`config.mk`:
```
export PLATFORM = ihp-sg13g2
export DESIGN_NAME = config_tree_accumulator_flat
export DESIGN_NICKNAME = d
export VERILOG_FILES = /design/src/rtl/config_tree_accumulator_pkg.sv /design/src/rtl/config_tree_accumulator_if.sv /design/src/rtl/config_tree_accumulator_sat_adder.sv /design/src/rtl/config_tree_accumulator.sv /design/src/flat_wrapper.sv
export SDC_FILE = /design/constraint.sdc
export NUM_CORES = 1
export LEC_CHECK = 0
export BUFFER_PORTS_ARGS = -buffer_cell sg13g2_buf_2
export CORE_MARGIN = 30
export CORE_UTILIZATION = 35
export DETAILED_ROUTE_END_ITERATION = 7
export GPL_TIMING_DRIVEN = 1
export HOLD_SLACK_MARGIN = 0.06
export PLACE_DENSITY_LB_ADDON = 0.1
export REMOVE_ABC_BUFFERS = 1
export SKIP_CTS_REPAIR_TIMING = 1
export SLEW_MARGIN = 40
export SYNTH_ARGS = -nofsm -noshare
export SYNTH_HDL_FRONTEND = slang
export SYNTH_SLANG_ARGS = --single-unit
```
`constraint.sdc`:
```
create_clock -name clk_i -period 2.68 [get_ports clk_i]
set_input_delay 0.268 -clock clk_i [delete_from_list [all_inputs] [get_ports clk_i]]
set_output_delay 0.268 -clock clk_i [all_outputs]
set_load 0.05 [all_outputs]
```
`src/rtl/config_tree_accumulator_pkg.sv`:
```
// Shared types and saturation limits for the tree-adder result accumulator.
package config_tree_accumulator_pkg;

  typedef enum logic [1:0] {
    ST_IDLE  = 2'd0,
    ST_ACCUM = 2'd1,
    ST_HOLD  = 2'd2
  } acc_state_e;

  // Largest positive two's-complement value of width w, as raw bits.
  function automatic logic [63:0] acc_max_bits(input int unsigned w);
    return (64'd1 << (w - 1)) - 64'd1;
  endfunction

  // Most negative two's-complement value of width w, as raw bits.
  function automatic logic [63:0] acc_min_bits(input int unsigned w);
    return 64'd1 << (w - 1);
  endfunction

endpackage

```
`src/rtl/config_tree_accumulator_if.sv`:
```
// Beat-in / result-out stream bundle between the tree adder and write-back.
interface config_tree_accumulator_if #(
  parameter int unsigned IN_WIDTH  = 32,
  parameter int unsigned ACC_WIDTH = 32,
  parameter int unsigned K_WIDTH   = 16
);
  logic                 in_valid;
  logic                 in_ready;
  logic [IN_WIDTH-1:0]  in_data;
  logic [K_WIDTH-1:0]   k_len;
  logic                 sat_en;
  logic                 out_valid;
  logic                 out_ready;
  logic [ACC_WIDTH-1:0] out_data;
  logic                 out_ovf;

  modport master (
    output in_valid, in_data, k_len, sat_en, out_ready,
    input  in_ready, out_valid, out_data, out_ovf
  );

  modport slave (
    input  in_valid, in_data, k_len, sat_en, out_ready,
    output in_ready, out_valid, out_data, out_ovf
  );
endinterface

```
`src/rtl/config_tree_accumulator_sat_adder.sv`:
```
// One-bit-wide-guard adder with overflow detect and wrap/saturate select.
module config_sat_adder
  import config_tree_accumulator_pkg::*;
#(
  parameter int unsigned IN_WIDTH  = 32,
  parameter int unsigned ACC_WIDTH = 32
) (
  input  logic [ACC_WIDTH-1:0] acc_i,
  input  logic [IN_WIDTH-1:0]  in_i,
  input  logic                 sat_en_i,
  output logic [ACC_WIDTH-1:0] sum_o,
  output logic                 ovf_o
);
  localparam int unsigned      SW      = ACC_WIDTH + 1;
  localparam logic [63:0]      MAX64   = acc_max_bits(ACC_WIDTH);
  localparam logic [63:0]      MIN64   = acc_min_bits(ACC_WIDTH);
  localparam logic [ACC_WIDTH-1:0] SAT_MAX = MAX64[ACC_WIDTH-1:0];
  localparam logic [ACC_WIDTH-1:0] SAT_MIN = MIN64[ACC_WIDTH-1:0];

  logic [ACC_WIDTH:0] sum_wide;

  assign sum_wide = {acc_i[ACC_WIDTH-1], acc_i} + SW'($signed(in_i));

  // Guard bit disagreeing with the result sign bit means overflow; its value is the true sign.
  always_comb begin
    ovf_o = sum_wide[ACC_WIDTH] ^ sum_wide[ACC_WIDTH-1];
    sum_o = sum_wide[ACC_WIDTH-1:0];
    if (ovf_o && sat_en_i) begin
      sum_o = sum_wide[ACC_WIDTH] ? SAT_MIN : SAT_MAX;
    end
  end
endmodule

```
`src/rtl/config_tree_accumulator.sv`:
```
// Accumulates K signed tree-adder sums per result and presents each on a valid/ready port.
module config_tree_accumulator
  import config_tree_accumulator_pkg::*;
#(
  parameter int unsigned IN_WIDTH  = 32,
  parameter int unsigned ACC_WIDTH = 32,
  parameter int unsigned K_WIDTH   = 16
) (
  input  logic                      clk_i,
  input  logic                      rst_ni,
  config_tree_accumulator_if.slave  bus
);
  if (ACC_WIDTH < IN_WIDTH) begin : g_width_chk
    $fatal(1, "config_tree_accumulator: ACC_WIDTH must be >= IN_WIDTH");
  end

  localparam logic [K_WIDTH-1:0] K_ONE = K_WIDTH'(1);

  acc_state_e           state_q, state_d;
  logic [ACC_WIDTH-1:0] acc_q, acc_d;
  logic [K_WIDTH-1:0]   cnt_q, cnt_d;
  logic [K_WIDTH-1:0]   len_q, len_d;
  logic                 sat_q, sat_d;
  logic                 ovf_q, ovf_d;

  logic                 in_ready;
  logic                 first_beat;
  logic [K_WIDTH-1:0]   cnt_inc;
  logic [ACC_WIDTH-1:0] in_sext;
  logic [ACC_WIDTH-1:0] add_sum;
  logic                 add_ovf;

  assign cnt_inc = cnt_q + K_ONE;
  assign in_sext = ACC_WIDTH'($signed(bus.in_data));

  config_sat_adder #(
    .IN_WIDTH  (IN_WIDTH),
    .ACC_WIDTH (ACC_WIDTH)
  ) u_sat_adder (
    .acc_i    (acc_q),
    .in_i     (bus.in_data),
    .sat_en_i (sat_q),
    .sum_o    (add_sum),
    .ovf_o    (add_ovf)
  );

  // State and datapath registers.
  always_ff @(posedge clk_i or negedge rst_ni) begin
    if (!rst_ni) begin
      state_q <= ST_IDLE;
      acc_q   <= '0;
      cnt_q   <= '0;
      len_q   <= '0;
      sat_q   <= 1'b0;
      ovf_q   <= 1'b0;
    end else begin
      state_q <= state_d;
      acc_q   <= acc_d;
      cnt_q   <= cnt_d;
      len_q   <= len_d;
      sat_q   <= sat_d;
      ovf_q   <= ovf_d;
    end
  end

  // Next-state and input-ready; a first beat can start from IDLE or from an accepted HOLD.
  always_comb begin
    state_d    = state_q;
    acc_d      = acc_q;
    cnt_d      = cnt_q;
    len_d      = len_q;
    sat_d      = sat_q;
    ovf_d      = ovf_q;
    in_ready   = 1'b0;
    first_beat = 1'b0;

    case (state_q)
      ST_IDLE: begin
        in_ready   = 1'b1;
        first_beat = bus.in_valid;
      end
      ST_ACCUM: begin
        in_ready = 1'b1;
        if (bus.in_valid) begin
          acc_d = add_sum;
          ovf_d = ovf_q | add_ovf;
          cnt_d = cnt_inc;
          if (cnt_inc == len_q) state_d = ST_HOLD;
        end
      end
      ST_HOLD: begin
        in_ready = bus.out_ready;
        if (bus.out_ready) begin
          if (bus.in_valid) first_beat = 1'b1;
          else              state_d    = ST_IDLE;
        end
      end
      default: state_d = ST_IDLE;
    endcase

    if (first_beat) begin
      len_d   = (bus.k_len == '0) ? K_ONE : bus.k_len;
      sat_d   = bus.sat_en;
      acc_d   = in_sext;
      ovf_d   = 1'b0;
      cnt_d   = K_ONE;
      state_d = (len_d == K_ONE) ? ST_HOLD : ST_ACCUM;
    end
  end

  assign bus.in_ready  = in_ready;
  assign bus.out_valid = (state_q == ST_HOLD);
  assign bus.out_data  = acc_q;
  assign bus.out_ovf   = ovf_q;
endmodule

```
`src/flat_wrapper.sv`:
```
// flat-port wrapper written by rule: the top's interface ports become plain ports
module config_tree_accumulator_flat import config_tree_accumulator_pkg::*;
#(
  parameter int unsigned IN_WIDTH  = 32,
  parameter int unsigned ACC_WIDTH = 32,
  parameter int unsigned K_WIDTH   = 16
)
  (clk_i, rst_ni, bus_in_valid, bus_in_data, bus_k_len, bus_sat_en, bus_out_ready, bus_in_ready, bus_out_valid, bus_out_data, bus_out_ovf);
  config_tree_accumulator_if #(.IN_WIDTH(IN_WIDTH), .ACC_WIDTH(ACC_WIDTH), .K_WIDTH(K_WIDTH)) bus_i ();
  input  logic clk_i;
  input  logic rst_ni;
  input wire logic [$bits(bus_i.in_valid)-1:0] bus_in_valid;
  input wire logic [$bits(bus_i.in_data)-1:0] bus_in_data;
  input wire logic [$bits(bus_i.k_len)-1:0] bus_k_len;
  input wire logic [$bits(bus_i.sat_en)-1:0] bus_sat_en;
  input wire logic [$bits(bus_i.out_ready)-1:0] bus_out_ready;
  output wire logic [$bits(bus_i.in_ready)-1:0] bus_in_ready;
  output wire logic [$bits(bus_i.out_valid)-1:0] bus_out_valid;
  output wire logic [$bits(bus_i.out_data)-1:0] bus_out_data;
  output wire logic [$bits(bus_i.out_ovf)-1:0] bus_out_ovf;
  assign bus_i.in_valid = bus_in_valid;
  assign bus_i.in_data = bus_in_data;
  assign bus_i.k_len = bus_k_len;
  assign bus_i.sat_en = bus_sat_en;
  assign bus_i.out_ready = bus_out_ready;
  assign bus_in_ready = bus_i.in_ready;
  assign bus_out_valid = bus_i.out_valid;
  assign bus_out_data = bus_i.out_data;
  assign bus_out_ovf = bus_i.out_ovf;
  config_tree_accumulator #(.IN_WIDTH(IN_WIDTH), .ACC_WIDTH(ACC_WIDTH), .K_WIDTH(K_WIDTH)) u_core (.clk_i(clk_i), .rst_ni(rst_ni), .bus(bus_i));
endmodule
```
==> results.md, run 1 <==
- The aggregate global-route resource usage is 0.06555.
- The floorplan step set the die width to roughly 240 um.
- The number of buffers inserted by port buffering is 87.
- The setup violation total in the final timing report is 0.
- Summed over all layers, the routed wires come to roughly 27 mm.
- Data on the critical path arrives at its endpoint at 2.60 ns.
- The critical path startpoint is u_core.bus.out_data[9]$_DFFE_PN0P_.
- The post-route Metal2 wirelength is about 15 mm.
- The layout overhead on the synthesized area is 11.12%.
- The count of synthesis-stage warnings from yosys is 1.
- After synthesis the netlist holds a flip-flop and latch count of between 60 and 70.
- Measured on the finished design, the core utilization comes to 0.3927.
- The end of the worst register-to-register path is u_core.bus.out_data[5]$_DFFE_PN0P_.
- The cell count of the worst reg-to-reg path is 13.
- Setup repair after global routing left no endpoint under its margin.
- The peak supply drop is ~4.8 mV.
- Summed over all nets, the half-perimeter wirelength after detailed placement is roughly 22 mm.
- Counting every instance in the synthesized netlist gives just over 800.
- Tap insertion was completed with 0 tapcells.
- Of the synthesized area, sequential elements account for 0.3103.
- Power spread over the standard cell area amounts to between 500 and 600 nW/um^2.
- The checks that failed: fanout limit.
- The DRC violation total after the first TritonRoute iteration is about 370.
- The total number of H-tree levels is 4.
- The worst-margin pin slew is between 0.3 and 0.4 ns.
- The post-synthesis area per instance is 13.32 um^2.
- The worst hold path cell count is 3.
- The average vias per placed instance is between 6 and 7.
- The synthesized design spends more area on one cell type than any other, namely dfrbpq_1.
- The beginning of the worst register-to-register path is u_core.bus.out_data[9]$_DFFE_PN0P_.
- In the layout the commonest cells are o21ai_1 (104), buf_2 (91), nand2_1 (76).
- The via count of the first global-routing pass is between 5,000 and 6,000.
- The net count of the finished layout is 947.
- Of all nets on the critical path, the largest fanout is 8.
- Global routing finished with a remaining overflow of 0.
- between 80 and 90 I/O pins were placed.
- For the final routed database, the setup TNS stands at 0 ns.
- The reg-to-reg setup timing slack is between 0.2 and 0.25 ns.
- The max-slew headroom at the worst pin is 0.8560.
- Derived from the worst setup path, the maximum achievable clock frequency is between 400 and 500 MHz.
- The number of max-fanout violations in the final report came to 1.
- The netlist area before placement is between 10,000 and 15,000 um^2.
- The antenna cell count is 0.
- The root cell of the clock tree is buf_8.
- The worst-case setup margin in the final layout is between 0.2 and 0.25 ns.
- STA classifies the critical path endpoint as a flop.
- The startpoint identified for the worst hold timing path is bus_in_valid.
- After synthesis, the netlist uses 36 different library cells.
- The clock transition at the registers of the reported paths is about 0.030 ns.
- Dividing the detail-routed wire length by the instance count gives about 30 um.
- The critical path goes through a21oi_2, o21ai_1, nor4_1, a221oi_1, buf_2, a221oi_1, nor3_2, a221oi_1, or3_2, and2_1, buf_1, a21oi_1, a221oi_1.
- For this configuration, the core starts out at a cell density of 0.3534.
- By area the synthesized netlist is led by dfrbpq_1 (31%), o21ai_1 (8.8%), nand2_1 (5.1%), xnor2_1 (4.9%), nor2_1 (4.5%).
- The clock tree from TritonCTS is built.
- The run finished, with violations left.
- The routed wire length on Metal3 is 11.65 mm.
- The fraction of post-synthesis cell area in the top cell type by area is 0.3103.
- Detailed routing placed a total of 884 um of wire on Metal4.
- The die covers around 55,000 um^2.
- In this run the deepest clock path goes through 2 buffers.
- Clock tree synthesis inserted a total of 17 buffers.
- In this run the static leakage power is between 1000 and 1500 nW.
- After floorplanning, the core was divided into 46 placement rows.
- The worst min-delay path endpoint is u_core.state_q[1]$_DFFE_PN0P_.
- The number of antenna violations at the first check in global routing is 0.
- The most frequent cell on the critical path is a221oi_1.
- The number of slew-limit violations in the final report came to 0.
- The post-detailed-route DRC marker count is 0.
- The count of nets left with antenna violations once routing finished came out at 0.
- Before CTS, the worst setup slack after placement is 0.08673 ns.
- The final weighted congestion in routability-driven placement is ~0.5.
- Max-cap violations in this run came to 0.
- The worst endpoint required time is 2.83 ns.
- The library cell used most frequently in the layout, excluding fill and tap cells, is o21ai_1.
- The worst setup path is launched from a flop.
- The tightest hold margin is 0.1683 ns.
- The clock arrives with 0.005434 ns of skew.
- The ratio of final minimum period to clock period is 0.9119.
- The clock insertion delay at the later pin of the skew report is ~0.30 ns.
- The filler cell count is ~2,000.
- The die is ~240 um tall.
- The vias after detailed routing is ~6,000.
- The floorplan step defined a core boundary enclosing just over 30,000 um^2.
- In the final layout, the share of cells above drive strength 1 is 0.1394.
- The start-to-end type of the worst setup path is reg -> reg.
- The number of hold violations in the final report is 0.
- The final period demand of the worst path is 2.444 ns.
- The maximum number of pins on one net before global-route repair is 17.
- The slowest library cell on the worst path is dfrbpq_1.
- The path class of the tightest hold or removal check is in -> reg.
- The first-pass detailed-route iteration total is 4.
- The delay of the slowest cell on the worst path is approximately 0.26 ns.
- The wire length of the first global-routing pass is ~41 mm.
- The TritonCTS sink count is 68.
==> final cells by class <==
class	instances	area, um^2	area share
clock buffers	17	749.3	0.06280
inverters	45	244.9	0.02053
flip-flops and latches	68	3331	0.2792
multi-input cells	613	6294	0.5275
repair buffers	149	1246	0.1045
clock inverters	12	65.32	0.005474
==> how the worst max path moves through the flow <==
stage,to,slack [ns],depth (start not counted)
after floorplan,u_core.bus.out_data[13]$_DFFE_PN0P_,-0.13,10
after CTS,u_core.bus.out_data[5]$_DFFE_PN0P_,0.16,12
after global placement,u_core.bus.out_data[18]$_DFFE_PN0P_,0.15,13
final,u_core.bus.out_data[5]$_DFFE_PN0P_,0.24,13
after detailed placement,u_core.bus.out_data[5]$_DFFE_PN0P_,0.09,13
after global routing,u_core.bus.out_data[1]$_DFFE_PN0P_,0.005,12
==> through the flow <==
step / area (um^2) / power (mW) / std cells
after CTS: 11920 / 6.358 / 903
final: 11930 / 6.338 / 904
after global placement: 11110 / 4.978 / 874
after global routing: 11930 / 6.726 / 904
after floorplan: 9870 / 4.210 / 726
after detailed placement: 11110 / 5.031 / 874
==> per-layer routing <==
layer / track usage / share of wire
Metal2: 0.1683 / 0.54
Metal3: 0.1009 / 0.43
Metal4: 0.0001584 / 0.032
Metal5: 0 / 0
==> report_power, final <==
group	total (mW)	internal, mW	switching [mW]
registers	2.25	1.91	0.341
clock network	1.31	0.906	0.401
logic	2.78	1.10	1.68
==> state kept, by name (all words and copies together) (netlist names) <==
signal	flops
u_core.sat_q	1
u_core.cnt_q	16
u_core.bus.out_data	32
u_core.bus.out_ovf	1
u_core.len_q	16
u_core.state_q	2
==> worst max-delay path: cells and delay by family (launching register included) <==
family	cells	cell delay (ns)
buffers and inverters	2	0.38
AND/OR/NAND/NOR	4	0.68
flip-flops	1	0.26
AO/OA/AOI/OAI	7	0.98
==> Yosys cell counts, drive strengths merged <==
| library cell | number |
|---|---|
| and2 | 17 |
| and3 | 12 |
| dfrbpq | 68 |
| a22oi | 20 |
| nand2 | 78 |
| and4 | 4 |
| nand2b | 9 |
| nand4 | 11 |
| a221oi | 25 |
| or2 | 9 |
| xor2 | 15 |
| xnor2 | 36 |
| o21ai | 104 |
| nor2b | 6 |
| nand3b | 2 |
| nor4 | 16 |
| inv | 45 |
| nand3 | 28 |
| nor2 | 68 |
| nor3 | 42 |
| mux2 | 26 |
| or4 | 1 |
| a21oi | 61 |
| buf | 80 |
| or3 | 9 |
| a21o | 14 |
==> logic make-up after synthesis <==
logic type,count (synthesis),share of synthesized area
flops,68,0.3103
compound gates,224,0.2156
xor+xnor,51,0.06895
simple gates,312,0.2577
buf+inv,125,0.1036
mux,26,0.04394
Note: power is estimated with default switching activity, not from simulation.
==> inputs of run 2 (changes only) <==
==> constraint.sdc (replaced) <==
create_clock -name clk_i -period 2.68 [get_ports clk_i]
set_input_delay 0.134 -clock clk_i [delete_from_list [all_inputs] [get_ports clk_i]]
set_output_delay 0.134 -clock clk_i [all_outputs]
set_load 0.05 [all_outputs]
==> results.md, run 2 (synthesized netlist as in run 1, its figures left out) <==
- The flow ran to the end, but the final reports show violations.
- The checks that failed: fanout limit.
- The reg-to-reg setup timing slack is 0.30 ns.
- CTS placed an instance of buf_8 at the clock tree root.
- On the worst path, the slowest cell contributes a delay of 0.35 ns.
- The starting density of the core is 0.3534.
- The aggregate global-route resource usage is 0.06590.
- The die boundary width is ~240 um.
- The max-slew headroom at the worst pin is 0.8531.
- The first detailed-routing pass ran for 4 iterations.
- The clock insertion delay at the later pin of the skew report is roughly 0.30 ns.
- In the routed design, unresolved DRC markers number 0.
- The number of max-fanout violations in the final report is 1.
- The via count of the first global-routing pass is 6,012.
- Of the available clock period, the critical path in the final layout requires 0.9036.
- The number of antenna violations at the first check in global routing is 0.
- Total power for the finished layout comes to 6.355 mW.
- Based on the critical path, the design can be clocked at up to 412.9 MHz.
- The beginning of the worst register-to-register path is u_core.bus.out_data[1]$_DFFE_PN0P_.
- The vias after detailed routing is approximately 6,100.
- The flip-flop count of the largest register after layout is 32.
- The worst min-delay path class is in -> reg.
- The average vias per placed instance is about 6.6.
- The endpoint class of the critical path is a flop.
- The signal on the critical path passes through dlygate4sd3_1, buf_2, a22oi_1, o21ai_1, a22oi_1, a221oi_1, buf_2, buf_1, buf_1, o21ai_1, nand3_1, nor4_1, nor4_1, xor2_1, mux2_1, o21ai_1.
- The post-route antenna net violation count is 0.
- The wire length of the first global-routing pass is between 40 and 50 mm.
- The tool flagged a number of max-cap violations equal to 0.
- The clock transition at the registers of the reported paths is about 0.03 ns.
- The library cell used most frequently in the layout, excluding fill and tap cells, is o21ai_1.
- The routed wire length is 27.53 mm.
- Setup repair after global routing left no endpoint under its margin.
- The number of slew-limit violations in the final report is 0.
- The wire length per cell is approximately 30 um.
- The number of hold violations in the final report is 0.
- Setup violations remaining at the end of the flow were counted as 0.
- The number of antenna diodes in the final layout is 0.
- The start-to-end type of the worst setup path is in -> reg.
- The multi-input combinational cells in the finished layout cover a total of approximately 6300 um^2.
- In the layout the commonest cells are o21ai_1 (104), buf_2 (91), nand2_1 (76).
- The die covers about 55,000 um^2.
- The slowest library cell on the worst path is dlygate4sd3_1.
- The filler cell count is between 1,500 and 2,000.
- The endpoint identified for the worst register-to-register timing path is u_core.bus.out_data[18]$_DFFE_PN0P_.
- Dividing total power by cell area gives a power density of 519.1 nW/um^2.
- In this run the most critical hold path is launched from bus_out_ready.
- The count of inserted tapcells is 0.
- The total overflow reported by the global router is 0.
- STA classifies the critical path startpoint as an input port.
- Clock skew on the completed layout was measured at 0.006929 ns.
- Including well taps, the total number of placed cells is between 800 and 900.
- The layout overhead on the synthesized area is 14.01%.
- The area of the placeable core is between 30,000 and 40,000 um^2.
- For hold timing, the worst endpoint is u_core.state_q[1]$_DFFE_PN0P_.
- The peak supply drop is 5.589 mV.
- Data on the critical path arrives at its endpoint at roughly 2.6 ns.
- For this design the static power due to leakage is about 1200 nW.
- Entering global routing, the biggest net connects 17 pins.
- The HPWL after detailed placement is 21.88 mm.
- The post-route non-filler standard cell count is 924.
- After floorplanning, the core was divided into 46 placement rows.
- The worst-margin pin slew is between 0.3 and 0.4 ns.
- The number of cells on the worst reg-to-reg path is 14.
- The tightest hold margin is between 0.06 and 0.07 ns.
- The DRC violation total after the first TritonRoute iteration is 448.
- The TritonCTS sink count is 68.
- The top fanout value on the critical path is 7.
- The worst hold path cell count is 4.
- Of the cells placed in the final design, the portion with a size suffix greater than 1 is 0.1374.
- The register area is ~3300 um^2.
- Port buffering added 87 buffers.
- The total CTS buffers is 17.
- The net count of the finished layout is a little under 1,000.
- For this design the top-level I/O count stands at 88.
- The total number of H-tree levels is 4.
- TritonCTS built the clock tree.
- The clock passes through at most 2 buffers.
- For the finished layout, the period the worst path requires is 2.422 ns.
- The worst endpoint required time is between 2 and 3 ns.
- The floorplan step set the die height to about 240 um.
- The most numerous cell type found on the critical path is o21ai_1.
- Routability-driven placement finished with a final weighted congestion of between 0.5 and 0.6.
==> run 2: worst max path at each step <==
stage,end,start,slack [ns]
3_5_place_dp,u_core.bus.out_data[10]$_DFFE_PN0P_,u_core.bus.out_data[1]$_DFFE_PN0P_,0.08
3_3_place_gp,u_core.bus.out_data[10]$_DFFE_PN0P_,u_core.bus.out_data[1]$_DFFE_PN0P_,0.19
4_1_cts,u_core.bus.out_data[10]$_DFFE_PN0P_,u_core.bus.out_data[1]$_DFFE_PN0P_,0.06
2_1_floorplan,u_core.bus.out_data[13]$_DFFE_PN0P_,u_core.bus.out_data[0]$_DFFE_PN0P_,-0.13
5_1_grt,u_core.bus.out_data[7]$_DFFE_PN0P_,u_core.bus.out_data[16]$_DFFE_PN0P_,0.05
6_report,u_core.bus.out_data[18]$_DFFE_PN0P_,bus_in_data[0],0.26
==> run 2: per-layer routing <==
metal | vias to the layer above | routed length, um | GRT usage
Metal5 | - | 0 | 0
Metal4 | 0 | 1012 | 0.001584
Metal3 | 146 | 11590 | 0.1016
Metal2 | 2859 | 14930 | 0.1676
Metal1 | 3086 | - | -
==> run 2: layout make-up <==
cell class                 count  share of cell area
timing repair buffer         169              0.1270
clock inverter                12            0.005336
clock buffer                  17             0.06121
multi-input combinational    613              0.5143
sequential                    68              0.2721
inverter                      45             0.02001
==> run 2: stage by stage <==
stage	setup TNS (ns)	area (um^2)	utilization	setup WS, ns
after floorplan	-1.682	9870	-	-0.1267
after global placement	0	11120	0.3660	0.1873
after CTS	0	11940	0.3929	0.05507
after detailed placement	0	11120	0.3660	0.07897
after global routing	0	12240	0.4030	0.04999
final	0	12240	0.4030	0.2583
==> run 2: critical path: cells and delay by family <==
family,cells,cell delay (ns)
buf+inv,5,0.89
xor+xnor,1,0.18
compound gates,6,0.74
simple gates,3,0.47
mux,1,0.19
==> run 2: where the power goes <==
| group | switching [mW] | total, mW | internal, mW |
|---|---|---|---|
| sequential | 0.324 | 2.23 | 1.91 |
| clock | 0.397 | 1.30 | 0.906 |
| combinational | 1.70 | 2.82 | 1.12 |
